--- src/rtl/uart_tx_arbiter.sv ---
// uart_tx_arbiter: round-robin scheduler that lets several requesters share one
// UART transmitter. It captures one byte from the winner, strobes the UART,
// tracks busy_flag until the frame ends and reports done or a start timeout.
module uart_tx_arbiter #(
    parameter int unsigned NUM_REQ       = 4,
    parameter int unsigned START_TIMEOUT = 16
) (
    input  logic                   clk,
    input  logic                   reset,
    input  logic                   enable,
    input  logic [NUM_REQ-1:0]     req,
    input  logic [8*NUM_REQ-1:0]   req_data,
    output logic [NUM_REQ-1:0]     ack,
    output logic [NUM_REQ-1:0]     done,
    output logic                   err,
    output logic                   tx_en,
    output logic                   begin_flag,
    output logic [7:0]             tx_data,
    input  logic                   busy_flag,
    output logic [2:0]             owner
);

    localparam int unsigned CW = $clog2(START_TIMEOUT) + 1;

    typedef enum logic [1:0] {
        IDLE,
        START,
        WAIT_BUSY,
        WAIT_DONE
    } state_t;

    state_t               state_q, state_d;
    logic [2:0]           last_q, last_d;
    logic [2:0]           owner_q, owner_d;
    logic [7:0]           tx_data_q, tx_data_d;
    logic                 tx_en_q, tx_en_d;
    logic                 begin_q, begin_d;
    logic [NUM_REQ-1:0]   ack_q, ack_d;
    logic [NUM_REQ-1:0]   done_q, done_d;
    logic                 err_q, err_d;
    logic [CW-1:0]        cnt_q, cnt_d;

    logic [7:0]           req_ext;
    logic                 win_found;
    logic [2:0]           win_idx;
    logic [7:0]           win_data;

    // Requester index reached by stepping 'step' places past 'base', modulo NUM_REQ.
    function automatic logic [2:0] rr_idx(input logic [2:0] base, input int unsigned step);
        int unsigned s;
        s = (32'(base) + step) % NUM_REQ;
        return s[2:0];
    endfunction

    // Round-robin search starting just after the last owner; first hit wins.
    always_comb begin
        req_ext              = '0;
        req_ext[NUM_REQ-1:0] = req;
        win_found            = 1'b0;
        win_idx              = '0;
        for (int unsigned i = 1; i <= NUM_REQ; i++) begin
            if (!win_found && req_ext[rr_idx(last_q, i)]) begin
                win_found = 1'b1;
                win_idx   = rr_idx(last_q, i);
            end
        end
    end

    // Byte lane of the winning requester.
    always_comb begin
        win_data = '0;
        for (int unsigned i = 0; i < NUM_REQ; i++) begin
            if (3'(i) == win_idx) begin
                win_data = req_data[8*i +: 8];
            end
        end
    end

    // Next-state and registered-output logic.
    always_comb begin
        state_d   = state_q;
        last_d    = last_q;
        owner_d   = owner_q;
        tx_data_d = tx_data_q;
        tx_en_d   = tx_en_q;
        cnt_d     = cnt_q;
        begin_d   = 1'b0;
        ack_d     = '0;
        done_d    = '0;
        err_d     = 1'b0;
        case (state_q)
            IDLE: begin
                if (enable && win_found) begin
                    tx_data_d = win_data;
                    owner_d   = win_idx;
                    ack_d     = NUM_REQ'(1) << win_idx;
                    tx_en_d   = 1'b1;
                    state_d   = START;
                end
            end
            START: begin
                // Strobe is registered, so it is visible for the first WAIT_BUSY cycle.
                begin_d = 1'b1;
                cnt_d   = '0;
                state_d = WAIT_BUSY;
            end
            WAIT_BUSY: begin
                if (busy_flag) begin
                    state_d = WAIT_DONE;
                end else if (cnt_q == CW'(START_TIMEOUT - 1)) begin
                    err_d   = 1'b1;
                    tx_en_d = 1'b0;
                    last_d  = owner_q;
                    state_d = IDLE;
                end else begin
                    cnt_d = cnt_q + CW'(1);
                end
            end
            WAIT_DONE: begin
                if (!busy_flag) begin
                    done_d  = NUM_REQ'(1) << owner_q;
                    last_d  = owner_q;
                    tx_en_d = 1'b0;
                    state_d = IDLE;
                end
            end
            default: state_d = IDLE;
        endcase
    end

    // State and output registers; asynchronous active-low reset.
    always_ff @(posedge clk or negedge reset) begin
        if (!reset) begin
            state_q   <= IDLE;
            last_q    <= 3'(NUM_REQ - 1);
            owner_q   <= '0;
            tx_data_q <= '0;
            tx_en_q   <= 1'b0;
            begin_q   <= 1'b0;
            ack_q     <= '0;
            done_q    <= '0;
            err_q     <= 1'b0;
            cnt_q     <= '0;
        end else begin
            state_q   <= state_d;
            last_q    <= last_d;
            owner_q   <= owner_d;
            tx_data_q <= tx_data_d;
            tx_en_q   <= tx_en_d;
            begin_q   <= begin_d;
            ack_q     <= ack_d;
            done_q    <= done_d;
            err_q     <= err_d;
            cnt_q     <= cnt_d;
        end
    end

    assign ack        = ack_q;
    assign done       = done_q;
    assign err        = err_q;
    assign tx_en      = tx_en_q;
    assign begin_flag = begin_q;
    assign tx_data    = tx_data_q;
    assign owner      = owner_q;

endmodule
--- config.mk ---
export PLATFORM = ihp-sg13g2
export DESIGN_NAME = uart_tx_arbiter
export DESIGN_NICKNAME = d
export VERILOG_FILES = /design/src/rtl/uart_tx_arbiter.sv
export SDC_FILE = /design/constraint.sdc
export NUM_CORES = 1
export LEC_CHECK = 0
export BUFFER_PORTS_ARGS = -buffer_cell sg13g2_buf_2
export CAP_MARGIN = 20
export CORE_UTILIZATION = 47
export DETAILED_ROUTE_END_ITERATION = 7
export PLACE_DENSITY = 0.77
export SLEW_MARGIN = 30
export SYNTH_ARGS = -nofsm -noshare
export SYNTH_HDL_FRONTEND = slang
export SYNTH_SLANG_ARGS = --single-unit
export TNS_END_PERCENT = 10
--- constraint.sdc ---
create_clock -name clk -period 1.2 [get_ports clk]
set_clock_uncertainty 0.05 [all_clocks]
set_input_delay 0.24 -clock clk [delete_from_list [all_inputs] [get_ports clk]]
set_output_delay 0.24 -clock clk [all_outputs]
set_load 0.005 [all_outputs]
# Word-level counts from Yosys, hierarchy flattened
# Index checks and enable logic that the tools add are counted.
# word_totals
word_cells	96
inputBits	40
ram_bits	0
latchBits	0
mem_bits_ro	0
output_inout_bits	22
memories	0
regBits	31
# op_classes
n_bitwise	0
div_mod_pow	0
n_shift	2
reduce_logical	17
add_sub_neg	5
n_mul	0
mux	45
order_cmp	4
n_eq_ne	13
# op_table
op	n
$mux W8	4
$mux W2	9
$lt A2 B4 Y1 const B	4
$mux W1	16
$mux W4	4
$mux W5	2
$ne A2 B2 Y1 const B	5
$pmux W5 S2	1
$bmux W1 S2	4
$pmux W2 S4	1
$shl A1 B3 Y4 const A	2
$eq A2 B3 Y1 const A	2
$mux W3	2
$reduce_and A3 Y1	2
$add A5 B1 Y5 const B	1
$eq A5 B4 Y1 const B	1
$reduce_and A5 Y1	1
$add A2 B1 Y2 const B	2
$add A2 B2 Y2 const B	2
$eq A2 B2 Y1 const B	2
$logic_and A1 B1 Y1	4
$pmux W2 S2	1
$reduce_and A4 Y1	1
$reduce_bool A2 Y1	2
9 further kinds	11

# Depth between registers and ports, before layout
# Gate-level depths: netlist of run 1.
# depth
depth_word	18
mapped_depth	8
ltp_nobuf	5

# Worst setup path before layout of run 1
# Ideal clock, no wire load.
# synth_timing
path_kind	in2reg
startpoint	input port req[1]
endpoint	register tx_data_q[0] (netlist: tx_data[0])
t_required_ns	1.012
slack_ns	0.081
n_path_buf	1
setup_ns	0.138
path_stages	6
arrival_ns	0.931
path_cell_list	and2_1 -> o21ai_1 -> nand3_1 -> buf_4 -> mux2_1 -> a221oi_1
# synth_between
elab_chain_len	17
word_cells_on_any_way	32
classes_between	3 x eq/ne; 20 x mux; 9 x reduce/logical
# synth_lines
item	line_no	source
start: declaration	11	input logic [NUM_REQ-1:0] req,
$bmux W1 S2	62	if (!win_found && req_ext[rr_idx(last_q, i)]) begin
$mux W1 (not written as such)	62	
$mux W1	62	
$logic_not A1 Y1	62	
$logic_and A1 B1 Y1	62	
$mux W1	62	
$logic_not A1 Y1	62	
$logic_and A1 B1 Y1	62	
$mux W1	62	
$logic_not A1 Y1	62	
$logic_and A1 B1 Y1	62	
$mux W3	62	
$logic_not A3 Y1	73	if (3'(i) == win_idx) begin
$mux W8 (4 in a row)	73	
end signal: assignment	148	tx_data_q <= tx_data_d;
end: declaration	35	logic [7:0] tx_data_q, tx_data_d;
# Parallel ways exist; a longest one is shown, timed or not. The select of a mux whose other input is x is not followed.
# A chain may end at the register's enable or synchronous reset.

# Worst setup path after layout of run 1
# layout_timing
startpoint	register last_q[0]
endpoint	register tx_data_q[6] (netlist: tx_data[6])
# layout_between
elab_chain_len	18
word_cells_on_any_way	36
classes_between	4 x add/sub; 3 x eq/ne; 20 x mux; 9 x reduce/logical
# layout_lines
item	line_no	source
start: declaration	33	logic [2:0] last_q, last_d;
start signal: assignment	135	last_q <= 3'(NUM_REQ - 1);
start signal: assignment	146	last_q <= last_d;
$add A2 B1 Y2	51	s = (32'(base) + step) % NUM_REQ;
$bmux W1 S2	62	
$mux W1 (not written as such)	62	
$mux W1	62	
$logic_not A1 Y1	62	
$logic_and A1 B1 Y1	62	
$mux W1	62	
$logic_not A1 Y1	62	
$logic_and A1 B1 Y1	62	
$mux W1	62	
$logic_not A1 Y1	62	
$logic_and A1 B1 Y1	62	
$mux W3	62	
$logic_not A3 Y1	73	
$mux W8 (4 in a row)	73	
# Parallel ways exist; a longest one is shown, timed or not. The select of a mux whose other input is x is not followed.

==> results.md, run 1 <==
Global routing:
- Entering global routing, the biggest net connects 9 pins.
- The first-pass GRT wire length is around 9000 um.
- The via count of the first global-routing pass is between 1,000 and 1,500.
- Global routing finished with a remaining overflow of 0.
- The initial antenna violation count was 0.
- Across every metal layer, demand over resource in global routing totals between 6 and 7%.

Synthesis:
- For this run, the number of Yosys warnings is 1.
- The synthesized netlist contains 26 unique library cells.
- The post-synth design cell area is 0.00282 mm2.
- Summing the sequential cell areas from Yosys gives 52.1% of the chip area.
- Counting every instance in the synthesized netlist gives approximately 170.
- The flip-flop and latch count after synthesis is 30.
- The net count after synthesis is ~210.
- The average cell area after synthesis is 16.4 um2.

Cells and area:
- The signed area change from the synthesized netlist to the final layout is 29.7%.
- In the final layout, the multi-input gates occupy 0.00112 mm2.
- The final core utilization is 63.0%.
- After the last flow step, the layout net total stands at 300.
- The layout has 307 filler cells.
- The sequential cells in the finished layout cover a total of 0.00147 mm2.
- The number of diodes added for antenna fixing is 0.
- In the layout the commonest cells are buf_2 (62), inv_1 (29), dfrbpq_1 (29), buf_1 (20), a221oi_1 (16).
- The fraction of final layout cells sized beyond drive strength 1 is 30.4%.
- The library cell used most frequently in the layout, excluding fill and tap cells, is buf_2.

Floorplan:
- The standard-cell row count is 20.
- Across the placement rows, the number of tap cells is 0.
- The vertical die dimension is 112 um.
- The horizontal extent of the die is 112 um.
- The die covers 0.0126 mm2.
- The core region is 0.00581 mm2.
- For this configuration, the core starts out at a cell density of between 40 and 50%.
- The I/O pin count is 62.

Clock network:
- In this run, CTS created clock tree buffers numbering 9.
- The clock reaches the later pin of the worst-skew pair after 0.21 ns.
- TritonCTS built the clock tree.
- The clock passes through at most 2 buffers.
- After clock tree synthesis, the clock-pin slew on the worst setup and hold paths is about 0.03 ns.
- The number of sinks handled by clock tree synthesis is 30.
- The number of hold-repair buffers added at the cts stage is 0.
- The H-tree was split into 3 levels.
- CTS placed an instance of buf_4 at the clock tree root.

Timing:
- The timing-limited maximum frequency is 0.868 GHz.
- The total count of max-transition violations in the final report is 0.
- The transition time at the pin with the least slew margin is 0.287 ns.
- The number of hold violations in the final report is 0.
- The smallest hold slack is 0.164 ns.
- The final critical path takes up 96.0% of the cycle.
- Setup repair after global routing could not meet its margin everywhere.
- After routing, the total negative slack on setup checks comes to 0 ns.
- The number of endpoints failing setup at the final stage is 0.
- The clock period could shrink to 1.15 ns.
- Measured against its own limit, the worst slew margin works out to 88.6%.
- The number of max-fanout violations in the final report came to 0.

Detailed routing:
- The routed wirelength normalized by instance count is about 21 um.
- The number of nets with antenna violations after detailed routing is 0.
- Wires add up to approximately 5500 um.
- The routed length on Metal2 is 3190 um.
- The routed design uses 86 um of Metal4 wire.
- For this run, design rule violations remaining after detail routing come to 0.
- Detailed routing placed a total of 2260 um of wire on Metal3.
- The detailed-route vias per instance is ~5.3.
- The routed layout has roughly 1,400 vias.
- The highest routed metal layer is Metal4.
- The detailed router finished its first iteration with about 100 violations.
- The total iterations of the first detailed-routing run is 4.

Power:
- The largest vdd supply drop is 5390 uV.
- For this design the ratio of total power to cell area is 923 mW/mm2.
- The total power is 3.38 mW.
- The analysis attributes to cell leakage a power of 156 nW.

Job:
- The number of max-capacitance violations reported is 0.

Placement:
- The final weighted congestion in routability-driven placement is 0.563.
- After legalization and detailed placement, the total HPWL measured between 4000 and 5000 um.
- The count of buffers from port buffering is 60.

Worst setup path:
- The data required time at the worst endpoint is approximately 1.2 ns.
- The worst setup path is of the reg2reg kind.
- Of all nets on the critical path, the largest fanout is 8.
- The data arrival at the endpoint of the critical path is 1.19 ns.
- The capturing element type of the critical path is a register.
- The critical path startpoint category is a register.

Run status:
- The flow ran to the end, and the final reports show no timing, DRC or antenna violations.

Worst hold path:
- The class of the most critical hold timing path is in2reg.
==> per-stage QoR <==
stage	area, um2	instances	setup slack (ns)
4_1_cts	3640	259	0.0423
5_1_grt	3660	260	-0.0395
2_1_floorplan	2820	172	0.0809
6_report	3660	260	0.0476
3_5_place_dp	3490	248	-0.0707
3_3_place_gp	3490	248	-0.0348
==> final timing paths <==
check / cells past startpoint / slack (ns) / start / end
setup / recovery: 7 / 0.05 / last_q[0] / tx_data[6]
hold / removal: 3 / 0.16 / busy_flag / state_q[0]
setup reg to reg: 7 / 0.05 / last_q[0] / tx_data[6]
hold reg to reg: 2 / 0.25 / tx_data[2] / tx_data[2]
max in group asynchronous: 2 / 0.61 / reset / last_q[1]
min in group asynchronous: 1 / 0.20 / reset / cnt_q[3]
==> cell usage after synthesis, drive strengths merged <==
cell    number  area share (%)
a21o         2            0.90
a21oi        5             1.8
a221oi      16             8.2
a22oi        2            0.77
and2        14             4.5
and3         1            0.45
buf          9             3.0
dfrbpq      30              52
inv         27             5.2
mux2         8             5.1
nand2        9             2.3
nand2b       6             1.9
nand3        6             1.9
nand3b       2            0.90
nand4        1            0.39
nor2        12             3.1
nor2b        6             1.9
nor3         2            0.64
nor4         1            0.39
o21ai        8             2.6
or2          3            0.97
or4          1            0.51
tielo        1            0.26
==> timing repair <==
item / CTS / global route
hold endpoints to repair: 0 / 0
setup buffers: 0 / 1
endpoints found under the setup margin: 0 / 9
gates resized for setup: 0 / 5
==> routing by layer <==
layer,vias to the layer above,track usage (%)
Metal1,779,-
Metal2,574,16.7
Metal3,19,10.0
Metal4,0,0.0767
Metal5,-,0
==> sequential cells by signal (all words and copies together) (netlist names) <==
register / cells
tx_data: 8
state_q: 2
done: 4
cnt_q: 5
begin_flag: 1
owner: 2
err: 1
tx_en: 1
last_q: 2
ack: 4
==> where the power goes <==
part / switching, mW / total, mW / internal [mW]
combinational: 0.427 / 0.924 / 0.497
sequential: 0.161 / 1.96 / 1.80
clock: 0.219 / 0.498 / 0.278
==> cell type report <==
type	count	share of cell area [%]
multi-input cells	105	30.5
clock inverters	2	0.298
repair buffers	86	21.2
inverters	27	4.02
tie cells	1	0.198
clock buffers	9	3.57
flip-flops and latches	30	40.2
==> critical path: stages (launching register included) <==
cell and delay, ns:
dfrbpq_2 0.19, and2_2 0.09, o21ai_1 0.10, nand3_1 0.16
buf_4 0.14, buf_4 0.08, a221oi_1 0.14, a221oi_1 0.06
==> cell families (layout without fill, tap and decap cells) <==
logic type	count (synthesis)	in the layout	share of synthesized area, %
flops	30	30	52.1
simple gates	64	64	19.9
buf+inv	36	124	8.24
compound gates	33	33	14.3
other cells	1	1	0.257
mux	8	8	5.15
Note: power is estimated with default switching activity, not from simulation.
==> inputs of run 2 (changes only) <==
SETUP_SLACK_MARGIN = 0.15   (was not set)
==> run 2 against run 1 <==
Effect of this change:
- critical path depth stayed put
- power is 1.6% higher
- fmax is 2.4% higher
- final cell count is 1.2% higher
- sequential share of layout area is 0.40 points lower
- worst setup slack better by 0.027 ns
- largest power group unchanged
- highest routed layer unchanged
==> results.md, run 2 (synthesized netlist as in run 1, its figures left out) <==
Global routing:
- The first-pass GRT wire length is 9200 um (+4.3%).
- The maximum number of pins on one net before global-route repair is 9 (unchanged).
- The global route total overflow is 0 (unchanged).
- The aggregate global-route resource usage is 6.65% (+0.16 points).
- The via count of the first global-routing pass is 1,527 (+3.3%).
- The initial antenna violation count came to 0 (unchanged).

Power:
- The power per cell area is 929 mW/mm2 (+0.65%).
- The largest vdd supply drop is 4780 uV (-11%).
- The leakage power summed over all cells was 154 nW (-0.74%).

Timing:
- The number of max-fanout violations in the final report came to 0 (unchanged).
- The number of hold violations in the final report is 0 (unchanged).
- The number of endpoints failing setup at the final stage is 0 (unchanged).
- The final critical-path share of the clock period came to 93.8% (-2.3 points).
- The clock period minus worst slack was 1.13 ns (-0.0270 ns).
- The worst-case headroom to the max-slew limit is 88.7% (+0.16 points).
- The timing-limited maximum frequency is 0.889 GHz (+2.4%).
- The sum of negative setup slack is 0 ns (unchanged).
- Setup repair after global routing could not meet its margin everywhere.
- The total count of max-transition violations in the final report is 0 (unchanged).
- The transition time at the pin with the least slew margin is 0.283 ns (-0.00400 ns).

Worst setup path:
- The most critical setup path has its endpoint at tx_data[7].
- The delay of the slowest cell on the worst path is 0.20 ns (about the same).
- For this design, the slowest cell found on the critical path is dfrbpq_2.
- The data required time at the worst endpoint is 1.23 ns (about the same).
- The endpoint identified for the worst register-to-register timing path is tx_data[7].
- STA classifies the critical path startpoint as a register.
- The flop-to-flop setup slack is 0.07 ns (+0.03 ns).
- The path depth of the worst reg2reg path came to 7 (unchanged).
- The critical path starts at last_q[0].
- Walking the worst path, the cells encountered are and2_1 > o21ai_1 > nand3_1 > buf_4 > buf_8 > a221oi_1 > a221oi_1.
- The data arrival at the endpoint of the critical path is 1.15 ns (-0.04 ns).
- The path type of the worst setup path is reg2reg.
- The maximum fanout along the worst path came to 8 (unchanged).
- The startpoint identified for the worst register-to-register timing path is last_q[0].
- In this design, the critical path's most frequently occurring cell is a221oi_1.
- STA classifies the critical path endpoint as a register.

Detailed routing:
- The final routed DRC violation total is 0 (unchanged).
- The routed wirelength normalized by instance count is 21.7 um (+1.8%).
- The total number of vias is 1,376 (+0.29%).
- The total iterations of the first detailed-routing run is 4 (unchanged).
- The detailed-route vias per instance was 5.23 (-0.85%).
- The number of DRC markers in iteration 0 is 67 (-32%).
- The final wirelength is 5700 um (+3.0%).
- The number of nets with antenna violations after detailed routing is 0 (unchanged).

Floorplan:
- The die footprint was 0.0126 mm2 (unchanged).
- The I/O pin count is 62 (unchanged).
- The vertical die dimension is 112 um (unchanged).
- The horizontal extent of the die came to 112 um (unchanged).
- The number of tapcells came to 0 (unchanged).
- The standard-cell row count was 20 (unchanged).
- The area of the core is 0.00581 mm2 (unchanged).
- The starting density of the core came to 48.6% (unchanged).

Clock network:
- The number of sinks handled by clock tree synthesis came to 30 (unchanged).
- The clock-pin slew reported for the worst setup and hold paths after clock tree synthesis came to 0.04 ns (about the same).
- The worst-case clock buffer depth is 2 (unchanged).
- The number of buffers added by the clock tree synthesis step is 9 (unchanged).
- The clock tree root buffer cell is buf_4.
- The clock latency on the worst-skew pair was 0.21 ns (about the same).
- TritonCTS built the clock tree.
- The H-tree level count is 3 (unchanged).

Worst hold path:
- The hold path depth is 3 (unchanged).
- The path class of the tightest hold or removal check is in2reg.
- The worst hold path begins at busy_flag.

Cells and area:
- Leaving out fill and tap cells, the most frequent cells in the layout are buf_2 (62), inv_1 (29), dfrbpq_1 (29), buf_1 (22), a221oi_1 (16).
- The area taken by multi-input logic gates is 0.00111 mm2 (-0.16%).
- The filler cell count is 303 (-1.3%).
- The number of diodes added for antenna fixing is 0 (unchanged).
- The fraction of final layout cells sized beyond drive strength 1 is 30.0% (-0.35 points).
- The sequential cell area is 0.00147 mm2 (unchanged).
- The number of nets in the layout is 303 (+1.0%).
- Compared with the post-synthesis result, the final layout area differs by 31.0%.
- Leaving out fill and tap cells, the most frequent cell in the layout is buf_2.
- The number of flip-flops in the largest register is 8 (unchanged).
- The final core utilization is 63.6% (+0.62 points).

Placement:
- The half-perimeter wire length of the detailed placement result is 4620 um (+2.3%).
- The final weighted congestion in routability-driven placement is 0.564 (+0.21%).
- The count of buffers from port buffering is 60 (unchanged).

Job:
- The number of max-capacitance violations reported is 0 (unchanged).

Run status:
- The run finished with clean final reports.
-- run 2: timing repair --
item / 4_1_cts / 5_1_grt
hold buffers: 0 / 0
pin swaps: 3 / 4
endpoints found under the setup margin: 12 / 22
endpoints found under the hold margin: 0 / 0
resized for setup: 1 / 3
setup buffers: 2 / 1
-- run 2: worst min-delay path by stage --
stage	endpoint	slack, ns
floorplan	cnt_q[4]	0.22
global placement	cnt_q[4]	0.24
detailed placement	cnt_q[4]	0.24
CTS	state_q[0]	0.17
global route	state_q[0]	0.17
finish	state_q[0]	0.18
-- run 2: cell type report --
| cell class | count | share of cell area, % |
|---|---|---|
| repair buffers | 89 | 22.0 |
| clock inverters | 2 | 0.295 |
| clock buffers | 9 | 3.54 |
| flip-flops and latches | 30 | 39.8 |
| multi-input cells | 105 | 30.2 |
| inverters | 27 | 3.98 |
| tie cells | 1 | 0.196 |
-- run 2: routing by layer --
layer / wire [um] / part of all wire, % / up-vias / global-route usage (%)
Metal5: 0 / 0 / - / 0
Metal1: - / - / 789 / -
Metal2: 3130 / 55 / 575 / 16.1
Metal3: 2490 / 44 / 12 / 11.1
Metal4: 75 / 1.3 / 0 / 0
-- run 2: where the power goes --
part | switching (mW) | internal, mW
clock network | 0.226 | 0.278
registers | 0.163 | 1.80
logic | 0.440 | 0.531
-- run 2: critical path, delay by kind of cell (launching register included) --
family / cells / cell delay (ns)
compound gates: 3 / 0.32
simple gates: 2 / 0.21
buf+inv: 2 / 0.21
flops: 1 / 0.20
-- run 2: stage by stage --
step	area (um2)	total power [mW]	instances	setup slack [ns]	hold slack [ns]
after CTS	3670	3.43	262	0.0762	0.174
after floorplan	2820	2.49	172	0.0868	0.219
final	3690	3.43	263	0.0746	0.180
after global routing	3690	3.65	263	-0.00682	0.168
after detailed placement	3510	2.90	249	-0.0616	0.238
after global placement	3510	2.88	249	-0.00464	0.239
